--- src/rtl/pwm_precondition_scheduler.sv ---
// pwm_precondition_scheduler
// Sequences one pwm_preconditioner run per update request: reads DEPTH
// {pulse_width, phase} entries from a double-banked drive memory, streams them
// in index order with the start strobe on entry 0, then waits for completion.
// Requests arriving mid-run are coalesced into a single pending run; dropped
// requests and aborted runs raise sticky OVERRUN / TIMEOUT flags.
module pwm_precondition_scheduler #(
    parameter int unsigned DEPTH          = 249,
    parameter int unsigned READ_LATENCY   = 2,
    parameter int unsigned TIMEOUT_CYCLES = 512
) (
    input  logic                   CLK,
    input  logic                   RST_N,
    input  logic                   UPDATE,
    input  logic                   BANK,
    input  logic                   CLEAR_ERR,
    output logic                   MEM_EN,
    output logic [$clog2(DEPTH):0] MEM_ADDR,
    input  logic [8:0]             MEM_PULSE_WIDTH,
    input  logic [7:0]             MEM_PHASE,
    output logic                   PC_DIN_VALID,
    output logic [8:0]             PC_PULSE_WIDTH,
    output logic [7:0]             PC_PHASE,
    input  logic                   PC_DOUT_VALID,
    output logic                   BUSY,
    output logic                   DONE,
    output logic                   OVERRUN,
    output logic                   TIMEOUT
);

    localparam int unsigned IdxW = $clog2(DEPTH);
    localparam int unsigned FlW  = $clog2(READ_LATENCY + 1);
    localparam int unsigned TmoW = $clog2(TIMEOUT_CYCLES + 1);

    localparam logic [IdxW-1:0] IdxLast = IdxW'(DEPTH - 1);
    localparam logic [FlW-1:0]  FlLast  = FlW'(READ_LATENCY - 1);
    localparam logic [TmoW-1:0] TmoLast = TmoW'(TIMEOUT_CYCLES - 1);

    localparam logic [1:0] StIdle     = 2'd0;
    localparam logic [1:0] StIssue    = 2'd1;
    localparam logic [1:0] StFlush    = 2'd2;
    localparam logic [1:0] StWaitDone = 2'd3;

    logic [1:0]              state_q, state_d;
    logic [IdxW-1:0]         idx_q, idx_d;
    logic                    bank_q, bank_d;
    logic                    pending_q, pending_d;
    logic                    pend_bank_q, pend_bank_d;
    logic [FlW-1:0]          flush_cnt_q, flush_cnt_d;
    logic [TmoW-1:0]         tmo_cnt_q, tmo_cnt_d;
    logic [READ_LATENCY-1:0] vld_pipe_q, vld_pipe_d;
    logic [READ_LATENCY-1:0] first_pipe_q, first_pipe_d;
    logic                    overrun_q, overrun_d;
    logic                    timeout_q, timeout_d;

    logic mem_en;
    logic first_issue;
    logic stream_valid;
    logic done;
    logic set_overrun;
    logic set_timeout;

    assign mem_en       = (state_q == StIssue);
    assign first_issue  = mem_en && (idx_q == '0);
    assign stream_valid = vld_pipe_q[READ_LATENCY-1];

    // Next-state logic for the run sequencer and request coalescing
    always_comb begin
        state_d     = state_q;
        idx_d       = idx_q;
        bank_d      = bank_q;
        pending_d   = pending_q;
        pend_bank_d = pend_bank_q;
        flush_cnt_d = flush_cnt_q;
        tmo_cnt_d   = tmo_cnt_q;
        done        = 1'b0;
        set_overrun = 1'b0;
        set_timeout = 1'b0;

        // A request during a run (including its completion cycle) is held;
        // a second one is dropped and the older bank is kept.
        if ((state_q != StIdle) && UPDATE) begin
            if (pending_q) begin
                set_overrun = 1'b1;
            end else begin
                pending_d   = 1'b1;
                pend_bank_d = BANK;
            end
        end

        case (state_q)
            StIdle: begin
                if (UPDATE || pending_q) begin
                    bank_d    = UPDATE ? BANK : pend_bank_q;
                    pending_d = 1'b0;
                    idx_d     = '0;
                    state_d   = StIssue;
                end
            end
            StIssue: begin
                if (idx_q == IdxLast) begin
                    idx_d       = '0;
                    flush_cnt_d = '0;
                    state_d     = StFlush;
                end else begin
                    idx_d = idx_q + 1'b1;
                end
            end
            StFlush: begin
                if (flush_cnt_q == FlLast) begin
                    tmo_cnt_d = '0;
                    state_d   = StWaitDone;
                end else begin
                    flush_cnt_d = flush_cnt_q + 1'b1;
                end
            end
            StWaitDone: begin
                if (PC_DOUT_VALID) begin
                    done    = 1'b1;
                    state_d = StIdle;
                end else if (tmo_cnt_q == TmoLast) begin
                    set_timeout = 1'b1;
                    state_d     = StIdle;
                end else begin
                    tmo_cnt_d = tmo_cnt_q + 1'b1;
                end
            end
            default: state_d = StIdle;
        endcase
    end

    // Sticky error flags; a set event beats a simultaneous clear
    always_comb begin
        overrun_d = overrun_q;
        timeout_d = timeout_q;
        if (CLEAR_ERR) begin
            overrun_d = 1'b0;
            timeout_d = 1'b0;
        end
        if (set_overrun) begin
            overrun_d = 1'b1;
        end
        if (set_timeout) begin
            timeout_d = 1'b1;
        end
    end

    // Delay MEM_EN and the entry-0 marker by the memory read latency
    if (READ_LATENCY > 1) begin : g_pipe
        assign vld_pipe_d   = {vld_pipe_q[READ_LATENCY-2:0], mem_en};
        assign first_pipe_d = {first_pipe_q[READ_LATENCY-2:0], first_issue};
    end else begin : g_pipe_single
        assign vld_pipe_d   = mem_en;
        assign first_pipe_d = first_issue;
    end

    // State registers with synchronous active-low reset
    always_ff @(posedge CLK) begin
        if (!RST_N) begin
            state_q      <= StIdle;
            idx_q        <= '0;
            bank_q       <= 1'b0;
            pending_q    <= 1'b0;
            pend_bank_q  <= 1'b0;
            flush_cnt_q  <= '0;
            tmo_cnt_q    <= '0;
            vld_pipe_q   <= '0;
            first_pipe_q <= '0;
            overrun_q    <= 1'b0;
            timeout_q    <= 1'b0;
        end else begin
            state_q      <= state_d;
            idx_q        <= idx_d;
            bank_q       <= bank_d;
            pending_q    <= pending_d;
            pend_bank_q  <= pend_bank_d;
            flush_cnt_q  <= flush_cnt_d;
            tmo_cnt_q    <= tmo_cnt_d;
            vld_pipe_q   <= vld_pipe_d;
            first_pipe_q <= first_pipe_d;
            overrun_q    <= overrun_d;
            timeout_q    <= timeout_d;
        end
    end

    // Outputs: stream data passes straight through, gated by the valid pipe
    always_comb begin
        MEM_EN         = mem_en;
        MEM_ADDR       = mem_en ? {bank_q, idx_q} : '0;
        PC_DIN_VALID   = stream_valid && first_pipe_q[READ_LATENCY-1];
        PC_PULSE_WIDTH = stream_valid ? MEM_PULSE_WIDTH : 9'd0;
        PC_PHASE       = stream_valid ? MEM_PHASE : 8'd0;
        BUSY           = (state_q != StIdle);
        DONE           = done;
        OVERRUN        = overrun_q;
        TIMEOUT        = timeout_q;
    end

endmodule

--- config.mk ---
export PLATFORM = ihp-sg13g2
export DESIGN_NAME = pwm_precondition_scheduler
export DESIGN_NICKNAME = d
export VERILOG_FILES = /design/src/rtl/pwm_precondition_scheduler.sv
export SDC_FILE = /design/constraint.sdc
export NUM_CORES = 1
export LEC_CHECK = 0
export ABC_AREA = 0
export BUFFER_PORTS_ARGS = -buffer_cell sg13g2_buf_2
export CAP_MARGIN = 5
export CORE_UTILIZATION = 49
export DETAILED_ROUTE_END_ITERATION = 8
export PLACE_DENSITY = 0.78
export SLEW_MARGIN = 25
export SYNTH_ARGS = -nofsm -noshare
export SYNTH_HDL_FRONTEND = slang
export SYNTH_SLANG_ARGS = --single-unit
--- constraint.sdc ---
create_clock -name CLK -period 1.07 [get_ports CLK]
set_input_delay 0.214 -clock CLK [delete_from_list [all_inputs] [get_ports CLK]]
set_output_delay 0.214 -clock CLK [all_outputs]
set_load 0.03 [all_outputs]
---- Word level (Yosys, flattened, before mapping) ----
Index checks and enable logic that the tools add are counted.
operators by class
  add/sub/neg operators ................... 3
  multiply operators ...................... 0
  divide/modulo/power cells ............... 0
  order comparisons ....................... 0
  equal/unequal tests ..................... 13
  shifts and indexed selects .............. 0
  mux-type cells .......................... 33
  bitwise operators ....................... 1
  reductions and logical operators ........ 18
operators by type and width
  kind                     number
  $mux W10                 3
  $mux W8                  3
  $pmux W10 S2             1
  $mux W9                  2
  $pmux W8 S2              1
  $mux W1                  14
  $mux W2                  7
  $reduce_bool A2 Y1       6
  $add A10 B1 Y10 const B  1
  $eq A10 B9 Y1 const B    1
  $ne A2 B2 Y1 const B     5
  $add A8 B1 Y8 const B    1
  $eq A8 B8 Y1 const B     1
  $logic_not A8 Y1         1
  $pmux W2 S4              1
  $reduce_and A4 Y1        2
  $reduce_and A2 Y1        3
  $eq A2 B1 Y1 const B     2
  $eq A2 B2 Y1 const B     2
  $pmux W2 S2              1
  $logic_and A1 B1 Y1      3
  $ne A3 B3 Y1 const B     1
  $reduce_and A3 Y1        1
  $add A2 B1 Y2 const B    1
  other kinds (4)          4
storage, ports and cells
  register bits ........................... 31
  latch bits .............................. 0
  RAM bits ................................ 0
  ROM bits ................................ 0
  output and inout bits ................... 32
  memories ................................ 0

---- Longest topological paths before layout ----
Gate-level depths: netlist of the first run.
  word-level depth ........................ 5
  mapped depth ............................ 6
  gate-level depth less buffers ........... 5

---- Least setup slack after synthesis of the first run ----
OpenSTA, ideal clock, no wires.
  kind .................................... register -> output
  start point ............................. register state_q[0]
  end point ............................... output MEM_ADDR[0]
  arrival ................................. 1.058 ns
  path slack .............................. -0.202 ns
  cell stages (with the launch flop) ...... 6
  cell sequence ........................... dfrbpq_1 -> buf_4 -> buf_2 -> inv_1 -> nor2_1 -> and2_1
on the way
  cells in the longest elaborated chain, start to end .. 2
RTL lines
  element                   line  text
  start: declaration        44    logic [1:0] state_q, state_d;
  start signal: assignment  160   state_q <= StIdle;
  start signal: assignment  172   state_q <= state_d;
  $eq A2 B1 Y1              63    assign mem_en = (state_q == StIssue);
  net MEM_EN                17    output logic MEM_EN,
  $mux W9                   189   MEM_ADDR = mem_en ? {bank_q, idx_q} : '0;
  end: declaration          18    output logic [$clog2(DEPTH):0] MEM_ADDR,
The timed path passes the listed nets, and every way through them passes these cells.

---- Worst setup path after layout of the first run ----
  start point ............................. register state_q[1]
  end point ............................... output MEM_ADDR[5]
on the way
  cells in the longest elaborated chain, start to end .. 2
RTL lines
  element       line
  $eq A2 B1 Y1  63
  $mux W9       189
Every way passes these cells.

==> impl_summary.txt, run 1 <==
----------------------------------------------------
[Clock network]
  Cts hold-fix bufs ... 0
  Number of H-tree levels ... 3
  Skew-Pair Late Insertion Delay ... 0.22 ns
  Maximum number of buffers from clock root to sink ... 2
  Clock sink total ... 31
  Clock edge transition at the registers on the reported setup and hold paths ... 0.04 ns
  CTS buffer count ... 9
  Root buf cell ... sg13g2_buf_4
  Clock tree from TritonCTS ... done

[Setup path]
  Kind of launch point of the worst setup path ... register
  Required time of the critical path ... 0.86 ns
  Termination of the worst setup path ... MEM_ADDR[5]
  Worst r2r path cells ... 8
  Capture instance of the worst register-to-register path ... tmo_cnt_q[8]$_SDFFE_PN0P_
  Worst Path Max Fanout ... 7
  Setup crit start ... state_q[1]$_SDFFE_PN0P_
  Crit path capture type ... primary output
  Setup CP Type ... register to primary output
  Critical register-to-register path startpoint ... state_q[0]$_SDFFE_PN0P_
  Setup slack, reg-to-reg ... -0.01 ns
  Critical Path AT ... 0.88 ns

[GRT]
  Antenna violations before repair ... 0
  Global routing's busiest layer ... Metal2
  Pin count of the biggest net entering global routing ... 9
  Number of global-route vias before repair ... 1958
  Global-route usage over all layers ... 0.07504
  Metal3 track utilization from global routing ... 0.1054
  Global-route wire length before repair ... 11.79 mm
  Metal2 Resource Use GR ... 0.2070
  GR Metal4 Demand/Resource ... 0.001016
  Total grt overflow ... 0

[Cells and area]
  Layout net count ... 403
  Fin util ... 0.7468
  P&R area growth vs syn ... 43.70%
  Final cell count without fillers ... 379
  Antenna cell count ... 0
  Post-route standard cell area excluding fillers ... 0.004922 mm2
  Fillers ... 318
  Share of final-layout standard cells stronger than drive strength 1 ... 0.2639

[Die]
  Tap cell count ... 0
  Die width ... 118.6 um
  Core area ... 0.006592 mm2
  Initial Util ... 0.5197
  Die Footprint ... 0.01407 mm2
  Height of the die ... 118.6 um
  Boundary Pins ... 55
  Total number of placement rows ... 21

[Drt]
  Drt initial violations ... 92
  Post-detailed-route count of antenna-violating nets ... 0
  Iteration count of the initial detailed-routing pass ... 4
  Post-Route WL ... 7.651 mm
  Routed vias/inst ... 5.409
  Final routed DRC violation total ... 0
  Vias post-DR ... 2050
  Routed wirelength normalized by instance count ... 20.19 um

[Synth]
  Leading post-synthesis cells by cell area ... sg13g2_dfrbpq_1 44%, sg13g2_and2_1 10%, sg13g2_o21ai_1 6.9%, sg13g2_nor3_1 5.6%, sg13g2_a21oi_1 3.4%
  Dominant combinational cell family by area after synthesis ... simple AND/OR/NAND/NOR gates
  Register area share after synthesis ... 0.4433
  Count of different cell masters after synthesis ... 31
  Cell with the most instances after synthesis ... sg13g2_and2_1
  Yosys top cell by area ... sg13g2_dfrbpq_1
  Proportion of netlist area held by the largest area contributor ... 0.4433
  Instance count of the mapped netlist ... 236
  Fraction of the mapped netlist area in compound gates ... 0.1329
  Post-Synthesis Cell Area ... 0.003426 mm2
  Predominant post-synthesis flop cell ... sg13g2_dfrbpq_1
  Mean post-synth cell area ... 14.52 um2
  Post-synthesis simple-gate area fraction ... 0.3501
  Post-synth top cells ... 38 x sg13g2_and2_1, 31 x sg13g2_dfrbpq_1, 26 x sg13g2_o21ai_1, 21 x sg13g2_nor3_1, 14 x sg13g2_nor2_1
  Fraction of synthesized area in multiplexers ... 0.005297
  Xor/xnor cell area share of the yosys netlist ... 0.02119
  Post-synthesis sequential element count ... 31
  Number of synthesis warnings ... 1

[Timing]
  Final period demand of the worst path ... 1.098 ns
  Final hold violation count ... 0
  Number of setup violations in the final report ... 9
  Sum of negative setup slack ... -0.1639 ns
  Unrepaired setup endpoints after global routing ... true
  Setup WS post-layout ... -0.02804 ns
  Peak clock frequency supported by timing ... 910.7 MHz
  Slew Limit Fails ... 0
  Post-route clock period utilization ... 1.026
  Worst Tran Pin Value ... 0.1998 ns
  Post-Route Skew ... 0.007264 ns
  Relative slew slack ... 0.9203
  Worst Hold Slack ... 0.1929 ns
  Pins over their fanout limit ... 0

[Run]
  Count of maximum capacitance violations ... 0

[Status]
  Violated checks ... negative setup slack
  Status ... finished, violations left

[Min path]
  Kind of path behind the tightest hold check ... input pin to register
  Hold path start ... BANK

[Placement]
  Number of input and output port buffers inserted ... 54
  HPWL after detailed placement ... 5.712 mm
  Worst slack at placement ... -0.01801 ns
  Total placed cells including tap cells ... 352
  Total placed instance area ... 0.004375 mm2
  Final weighted congestion in routability-driven placement ... 0.5036

[Power]
  Largest vdd supply drop ... 6.400 mV
  Power Total ... 2.422 mW
  Power density over the cells ... 492.1 mW/mm2
  Standby leakage power ... 134.3 nW

----------------------------------------------------
==> per-layer routing <==
metal   routed length, um  share of wire  vias up
Metal5                  0              0        -
Metal3               3125           0.41       55
Metal4                331          0.043        0
Metal2               4193           0.55      901
Metal1                  -              -     1094
==> report_power, final <==
part | internal, mW | switching, mW
clock | 0.310 | 0.273
sequential | 1.59 | 0.00889
combinational | 0.108 | 0.129
total | 2.01 | 0.410
==> state kept, by name, summed over array words and instances (netlist names) <==
| signal | count |
|---|---|
| idx_q | 8 |
| bank_q | 1 |
| flush_cnt_q | 2 |
| pending_q | 1 |
| state_q | 2 |
| tmo_cnt_q | 10 |
| first_pipe_q | 2 |
| OVERRUN | 1 |
| pend_bank_q | 1 |
| vld_pipe_q | 2 |
| TIMEOUT | 1 |
==> cell type report <==
type	count	area, um2	area share
Clock inverter	1	5.443	0.001106
Sequential cell	31	1524	0.3096
Multi-Input combinational cell	181	1834	0.3726
Clock buffer	9	130.6	0.02654
Inverter	12	79.83	0.01622
Tie cell	31	225.0	0.04571
Timing Repair Buffer	114	1123	0.2282
==> worst min path at each step <==
stage | to | slack (ns) | depth (start not counted)
floorplan | first_pipe_q[1]$_SDFF_PN0_ | 0.25 | 1
global placement | vld_pipe_q[1]$_SDFF_PN0_ | 0.25 | 1
detailed placement | vld_pipe_q[1]$_SDFF_PN0_ | 0.25 | 1
CTS | pend_bank_q$_SDFFE_PN0P_ | 0.18 | 3
global route | pend_bank_q$_SDFFE_PN0P_ | 0.18 | 3
finish | pend_bank_q$_SDFFE_PN0P_ | 0.19 | 3
==> cell families after synthesis <==
family / after synthesis
AND/OR/NAND/NOR: 128
AO/OA/AOI/OAI: 47
other: 1
buffers and inverters: 23
XOR/XNOR: 5
multiplexers: 1
flip-flops: 31
==> placed cells by master (no fill, tap or decap), types with 5 or more instances in the layout <==
| cell type | n |
|---|---|
| sg13g2_nor3_1 | 18 |
| sg13g2_a21oi_1 | 11 |
| sg13g2_and2_1 | 33 |
| sg13g2_buf_2 | 52 |
| sg13g2_tiehi | 31 |
| sg13g2_inv_1 | 11 |
| sg13g2_and2_2 | 5 |
| sg13g2_buf_8 | 11 |
| sg13g2_nand4_1 | 6 |
| sg13g2_o21ai_1 | 26 |
| sg13g2_nand2_1 | 11 |
| sg13g2_nand2b_1 | 8 |
| sg13g2_nor2_1 | 11 |
| sg13g2_dfrbpq_1 | 28 |
| sg13g2_buf_4 | 12 |
| sg13g2_buf_1 | 48 |
==> timing repair <==
item                                    CTS  global route
resized for setup                        20            23
setup buffers                             7            10
endpoints found under the setup margin   13            40
pin swaps                                 5            11
==> critical path, stage by stage (launching register included) <==
cell and delay [ns]:
sg13g2_dfrbpq_2 0.22, sg13g2_buf_8 0.09, sg13g2_nor2_2 0.12, sg13g2_and2_2 0.15
sg13g2_buf_8 0.08
No activity file was read; power rests on OpenSTA's default activity.
==> run 2, diff against run 1 <==
--- a/config.mk
+++ b/config.mk
@@ -9,6 +9,7 @@
 export BUFFER_PORTS_ARGS = -buffer_cell sg13g2_buf_2
 export CAP_MARGIN = 5
 export CORE_UTILIZATION = 49
+export CTS_BUF_LIST = sg13g2_buf_16
 export DETAILED_ROUTE_END_ITERATION = 8
 export PLACE_DENSITY = 0.78
 export SLEW_MARGIN = 25
==> run 2 against run 1 <==
  * The flow still finishes with violations (negative setup slack)
  * Design area rose by 2.9%
  * Global-route usage rose by 0.17 points
  * Utilization rose by 2.2 points
  * Non-clock buffer count fell by 9
  * Sequential share of layout area fell by 0.80 points
  * Register-to-register slack barely moved
  * Sequential power barely moved
  * Cell count fell by 2.4%
  * Clock power rose to 2.8 times the previous value
==> impl_summary.txt, run 2 (synthesis gave the netlist of run 1 again) <==
----------------------------------------------------
[Status]
  Status ... finished, violations left
  Violated checks ... negative setup slack

[Timing]
  Slew Limit Fails ... 0 (unchanged)
  Setup WS post-layout ... -0.01800 ns (+0.01004 ns)
  Pins over their fanout limit ... 0 (unchanged)
  Worst Tran Pin Value ... 0.3208 ns (+0.1210 ns)
  Relative slew slack ... 0.8721 (-0.04826)
  Peak clock frequency supported by timing ... 919.1 MHz (+0.92%)
  Post-route clock period utilization ... 1.017 (-0.009383)
  Number of setup violations in the final report ... 7 (-2)
  Unrepaired setup endpoints after global routing ... true
  Final hold violation count ... 0 (unchanged)
  Final period demand of the worst path ... 1.088 ns (-0.01004 ns)
  Post-Route Skew ... 0.001433 ns (-0.005830 ns)

[Cells and area]
  Largest register FFs ... 10 (unchanged)
  Highest-count cells in the layout ignoring fill and taps ... 52 x sg13g2_buf_2, 42 x sg13g2_buf_1, 33 x sg13g2_and2_1
  Final cell count without fillers ... 370 (-2.4%)
  Share of final-layout standard cells stronger than drive strength 1 ... 0.2514 (-0.01250)
  Reg with most FFs ... tmo_cnt_q
  P&R area growth vs syn ... 47.88%
  Registers with the most flip-flops ... tmo_cnt_q: 10 flops, idx_q: 8 flops
  Antenna cell count ... 0 (unchanged)
  Layout net count ... 394 (-2.2%)
  Fin util ... 0.7685 (+0.02175)
  Most common cell after layout, fill and taps aside ... sg13g2_buf_2

[Die]
  Initial Util ... 0.5197 (unchanged)
  Boundary Pins ... 55 (unchanged)
  Die Footprint ... 0.01407 mm2 (unchanged)
  Die width ... 118.6 um (unchanged)
  Total number of placement rows ... 21 (unchanged)
  Core area ... 0.006592 mm2 (unchanged)
  Tap cell count ... 0 (unchanged)
  Height of the die ... 118.6 um (unchanged)

[Clock network]
  Root buf cell ... sg13g2_buf_16
  Clock sink total ... 31 (unchanged)
  Clock tree from TritonCTS ... done
  Cts hold-fix bufs ... 0 (unchanged)
  CTS buffer count ... 9 (unchanged)
  Clock edge transition at the registers on the reported setup and hold paths ... 0.02 ns (-0.02 ns)
  Number of H-tree levels ... 3 (unchanged)
  Maximum number of buffers from clock root to sink ... 2 (unchanged)
  Skew-Pair Late Insertion Delay ... 0.16 ns (-0.06 ns)

[GRT]
  Global-route usage over all layers ... 0.07672 (+0.001681)
  Global-route wire length before repair ... 11.97 mm (+1.5%)
  Number of global-route vias before repair ... 1928 (-1.5%)
  Antenna violations before repair ... 0 (unchanged)
  Pin count of the biggest net entering global routing ... 9 (unchanged)
  Total grt overflow ... 0 (unchanged)

[Placement]
  Total placed cells including tap cells ... 352 (unchanged)
  Final weighted congestion in routability-driven placement ... 0.5036 (unchanged)
  HPWL after detailed placement ... 5.712 mm (unchanged)
  Number of input and output port buffers inserted ... 54 (unchanged)

[Setup path]
  Crit path capture type ... register
  Setup CP Type ... register to register
  Capture instance of the worst register-to-register path ... idx_q[6]$_SDFFE_PN0P_
  Required time of the critical path ... 1.11 ns (+0.25 ns)
  Worst r2r path cells ... 5 (-3)
  Critical register-to-register path startpoint ... state_q[0]$_SDFFE_PN0P_
  Setup slack, reg-to-reg ... -0.02 ns (about the same)
  Kind of launch point of the worst setup path ... register
  Worst Path Max Fanout ... 6 (-1)
  Critical Path AT ... 1.13 ns (+0.25 ns)

[Drt]
  Post-detailed-route count of antenna-violating nets ... 0 (unchanged)
  Routed wirelength normalized by instance count ... 20.95 um (+3.8%)
  Drt initial violations ... 84 (-8.7%)
  Metal4 WL ... 144 um (-56%)
  Vias post-DR ... 2027 (-1.1%)
  Metal2 Routed Length ... 4.486 mm (+7.0%)
  Post-Route WL ... 7.751 mm (+1.3%)
  Metal3 layer wire length in the routed design ... 3.118 mm (-0.22%)
  Iteration count of the initial detailed-routing pass ... 4 (unchanged)
  Routed vias/inst ... 5.478 (+1.3%)
  Final routed DRC violation total ... 0 (unchanged)

[Run]
  Count of maximum capacitance violations ... 0 (unchanged)

[Power]
  Power density over the cells ... 684.6 mW/mm2 (+39%)
  Power Total ... 3.468 mW (+43%)
  Largest vdd supply drop ... 5.864 mV (-8.4%)
  Standby leakage power ... 133.7 nW (-0.46%)

[Min path]
  Hold path start ... BANK
  Hold Path Stages ... 3 (unchanged)
  Kind of path behind the tightest hold check ... input pin to register
  Destination of the worst hold path ... pend_bank_q$_SDFFE_PN0P_

----------------------------------------------------
run 2: per-layer routing:
metal | track usage | up-vias | part of all wire
Metal1 | - | 1084 | -
Metal2 | 0.2093 | 902 | 0.58
Metal3 | 0.1102 | 39 | 0.40
Metal4 | 0 | 2 | 0.019
Metal5 | 0 | - | 0.00013
run 2: cell type report:
cell class / count / area, um2
multi-input cells: 181 / 1794
flip-flops and latches: 31 / 1528
fillers: 304 / 1526
repair buffers: 105 / 1027
clock buffers: 9 / 408.2
tie cells: 31 / 225.0
inverters: 12 / 78.02
clock inverters: 1 / 5.443
run 2: critical path, cell delays in order, from the launching register on:
cell and delay [ns]:
sg13g2_dfrbpq_2 0.20, sg13g2_nor3_1 0.06, sg13g2_buf_1 0.13, sg13g2_nor4_1 0.32
sg13g2_xnor2_1 0.16, sg13g2_and2_1 0.11
run 2: timing repair:
action	4_1_cts	5_1_grt
gates resized for setup	17	19
endpoints found under the setup margin	8	25
pin swaps	5	14
setup buffers	2	6
run 2: power by group:
group	switching, mW	internal [mW]
logic	0.126	0.0974
clock network	0.413	1.22
registers	0.00901	1.60
run 2: metrics by stage:
step / cell area [um2] / worst slack [ns] / hold WS (ns) / setup TNS [ns]
global placement: 4375 / 0.006997 / 0.2518 / 0
CTS: 4913 / 0.006466 / 0.2513 / 0
detailed placement: 4375 / -0.01801 / 0.2543 / -0.02414
finish: 5066 / -0.01800 / 0.2551 / -0.04690
global route: 5066 / -0.07605 / 0.2625 / -0.5705
floorplan: 3660 / 0.02100 / 0.2490 / 0
run 2: worst max path at each step:
stage,cells past startpoint,end,from,slack (ns)
after floorplan,5,MEM_ADDR[0],state_q[0]$_SDFFE_PN0P_,0.02
after global placement,6,idx_q[6]$_SDFFE_PN0P_,UPDATE,0.007
after detailed placement,6,idx_q[6]$_SDFFE_PN0P_,UPDATE,-0.02
after CTS,5,MEM_ADDR[4],state_q[0]$_SDFFE_PN0P_,0.006
after global routing,5,idx_q[6]$_SDFFE_PN0P_,state_q[0]$_SDFFE_PN0P_,-0.08
final,5,idx_q[6]$_SDFFE_PN0P_,state_q[0]$_SDFFE_PN0P_,-0.02
==> run 3, diff against run 2 <==
--- a/config.mk
+++ b/config.mk
@@ -12,6 +12,7 @@
 export CTS_BUF_LIST = sg13g2_buf_16
 export DETAILED_ROUTE_END_ITERATION = 8
 export PLACE_DENSITY = 0.78
+export REMOVE_ABC_BUFFERS = 1
 export SLEW_MARGIN = 25
 export SYNTH_ARGS = -nofsm -noshare
 export SYNTH_HDL_FRONTEND = slang
==> run 3 against run 2 <==
  * The flow now finishes without violations
  * Largest cell class unchanged
  * Setup slack better by 0.049 ns
  * Sequential share of layout area is 0.59 points higher
  * Cell count is 0.54% higher
  * Clock power hardly changed
  * Wire length is 2.7% lower
  * Combinational power is 9% lower
  * Non-clock buffer count is 2 higher
  * Hold slack worse by 0.0075 ns
  * Critical path depth stayed put
==> impl_summary.txt, run 3 (synthesis gave the netlist of run 1 again) <==
----------------------------------------------------
[Die]
  Boundary Pins ... 55 (unchanged)
  Total number of placement rows ... 21 (unchanged)
  Core area ... 0.006592 mm2 (unchanged)
  Die width ... 118.6 um (unchanged)
  Initial Util ... 0.5197 (unchanged)
  Die Footprint ... 0.01407 mm2 (unchanged)
  Height of the die ... 118.6 um (unchanged)
  Tap cell count ... 0 (unchanged)

[Cells and area]
  Registers with the most flip-flops ... tmo_cnt_q: 10 flops, idx_q: 8 flops
  Reg with most FFs ... tmo_cnt_q
  P&R area growth vs syn ... 44.70%
  Share of final-layout standard cells stronger than drive strength 1 ... 0.2258 (-0.02554)
  Highest-count cells in the layout ignoring fill and taps ... 54 x sg13g2_buf_2, 43 x sg13g2_buf_1, 38 x sg13g2_and2_1
  Largest register FFs ... 10 (unchanged)
  Fillers ... 305 (+0.33%)
  Most common cell after layout, fill and taps aside ... sg13g2_buf_2
  Layout net count ... 396 (+0.51%)
  Antenna cell count ... 0 (unchanged)

[Drt]
  Post-Route WL ... 7.542 mm (-2.7%)
  Iteration count of the initial detailed-routing pass ... 4 (unchanged)
  Post-detailed-route count of antenna-violating nets ... 0 (unchanged)
  Routed vias/inst ... 5.344 (-2.5%)
  Routed wirelength normalized by instance count ... 20.27 um (-3.2%)
  Final routed DRC violation total ... 0 (unchanged)
  Vias post-DR ... 1988 (-1.9%)
  Drt initial violations ... 107 (+27%)

[Setup path]
  Crit path capture type ... register
  Required time of the critical path ... 1.11 ns (about the same)
  Setup CP Type ... register to register
  Critical Path AT ... 1.08 ns (-0.05 ns)
  Kind of launch point of the worst setup path ... register
  Worst Path Max Fanout ... 5 (-1)
  Chain of cells forming the critical path ... nand3b_1 -> nor4_2 -> buf_1 -> xnor2_1 -> and2_1
  Worst path buffer plus inverter count ... 1 (unchanged)
  Highest cell delay on the worst timing path ... 0.21 ns (-0.11 ns)
  Top delay family on crit path ... simple AND/OR/NAND/NOR gates
  CP max-delay cell ... sg13g2_dfrbpq_1

[Timing]
  Number of setup violations in the final report ... 0 (-7)
  Final hold violation count ... 0 (unchanged)
  Slew Limit Fails ... 0 (unchanged)
  Pins over their fanout limit ... 0 (unchanged)
  Post-route clock period utilization ... 0.9713 (-0.04549)
  Setup WS post-layout ... 0.03067 ns (+0.04867 ns)
  Final period demand of the worst path ... 1.039 ns (-0.04867 ns)
  Worst Tran Pin Value ... 0.2442 ns (-0.07655 ns)
  Sum of negative setup slack ... 0 ns (+0.04690 ns)
  Relative slew slack ... 0.9026 (+0.03053)
  Post-Route Skew ... 0.002091 ns (+0.0006578 ns)
  Unrepaired setup endpoints after global routing ... true
  Peak clock frequency supported by timing ... 962.2 MHz (+4.7%)

[Clock network]
  Maximum number of buffers from clock root to sink ... 2 (unchanged)
  Skew-Pair Late Insertion Delay ... 0.16 ns (about the same)
  Root buf cell ... sg13g2_buf_16
  CTS buffer count ... 9 (unchanged)
  Number of H-tree levels ... 3 (unchanged)
  Clock tree from TritonCTS ... done
  Clock edge transition at the registers on the reported setup and hold paths ... 0.02 ns (about the same)
  Clock sink total ... 31 (unchanged)

[Power]
  Largest vdd supply drop ... 7.231 mV (+23%)
  Standby leakage power ... 137.1 nW (+2.5%)
  Power Total ... 3.457 mW (-0.31%)
  Power density over the cells ... 697.4 mW/mm2 (+1.9%)

[GRT]
  Metal3 track utilization from global routing ... 0.1010 (-0.009184)
  GR Metal4 Demand/Resource ... 0 (unchanged)
  Pin count of the biggest net entering global routing ... 9 (unchanged)
  Global-route wire length before repair ... 11.64 mm (-2.8%)
  Global-route usage over all layers ... 0.07431 (-0.002411)
  Total grt overflow ... 0 (unchanged)
  Global routing's busiest layer ... Metal2
  Number of global-route vias before repair ... 1930 (+0.10%)
  Metal2 Resource Use GR ... 0.2104 (+0.001016)
  Antenna violations before repair ... 0 (unchanged)

[Placement]
  Worst slack at placement ... 0.01318 ns (+0.03118 ns)
  HPWL after detailed placement ... 5.735 mm (+0.39%)
  Final weighted congestion in routability-driven placement ... 0.5006 (-0.60%)
  Number of input and output port buffers inserted ... 54 (unchanged)

[Min path]
  Kind of path behind the tightest hold check ... input pin to register

[Run]
  Count of maximum capacitance violations ... 0 (unchanged)

[Status]
  Status ... completed

----------------------------------------------------
## run 3: repair_timing
item | CTS | global route
hold buffers | 0 | 0
setup endpoints to repair | 12 | 20
gates resized for setup | 10 | 12
setup buffers | 0 | 13
pin swaps | 0 | 12
## run 3: per-layer routing
layer	part of all wire	routed length [um]	up-vias
Metal1	-	-	1086
Metal2	0.60	4528	861
Metal3	0.38	2835	41
Metal4	0.023	177	0
Metal5	0	0	-
## run 3: cell type report
class                      instances  area (um2)  share of cell area
multi-input combinational        181        1771              0.3572
clock inverter                     1       5.443            0.001098
tie                               31       225.0             0.04539
clock buffer                       9       408.2             0.08236
sequential                        31        1524              0.3075
inverter                          12       67.13             0.01354
timing repair buffer             107       956.2              0.1929
## run 3: through the flow
step	std cells	hold WS [ns]	area, um2	util
2_1_floorplan	255	0.2486	3554	-
3_3_place_gp	349	0.2523	4340	0.6584
3_5_place_dp	349	0.2508	4340	0.6584
4_1_cts	359	0.2414	4794	0.7272
5_1_grt	372	0.2470	4957	0.7520
6_report	372	0.2476	4957	0.7520
## run 3: worst paths after layout
check                                                start                    endpoint  slack (ns)  cells past startpoint
worst max-delay path                 idx_q[1]$_SDFFE_PN0P_       idx_q[6]$_SDFFE_PN0P_        0.03                      5
worst max register to register       idx_q[1]$_SDFFE_PN0P_       idx_q[6]$_SDFFE_PN0P_        0.03                      5
worst min register to register  first_pipe_q[0]$_SDFF_PN0_  first_pipe_q[1]$_SDFF_PN0_        0.26                      1
worst min-delay path                                  BANK    pend_bank_q$_SDFFE_PN0P_        0.25                      3
## run 3: worst register-to-register path, delay by kind of cell (launching register included)
kind,cells,stage delay (ns)
xor+xnor,1,0.10
buf+inv,1,0.13
flops,1,0.21
simple gates,3,0.48
## run 3: where the power goes
part	internal (mW)	total (mW)	switching, mW
Combinational	0.0858	0.204	0.118
Sequential	1.60	1.61	0.00995
Clock	1.22	1.64	0.421
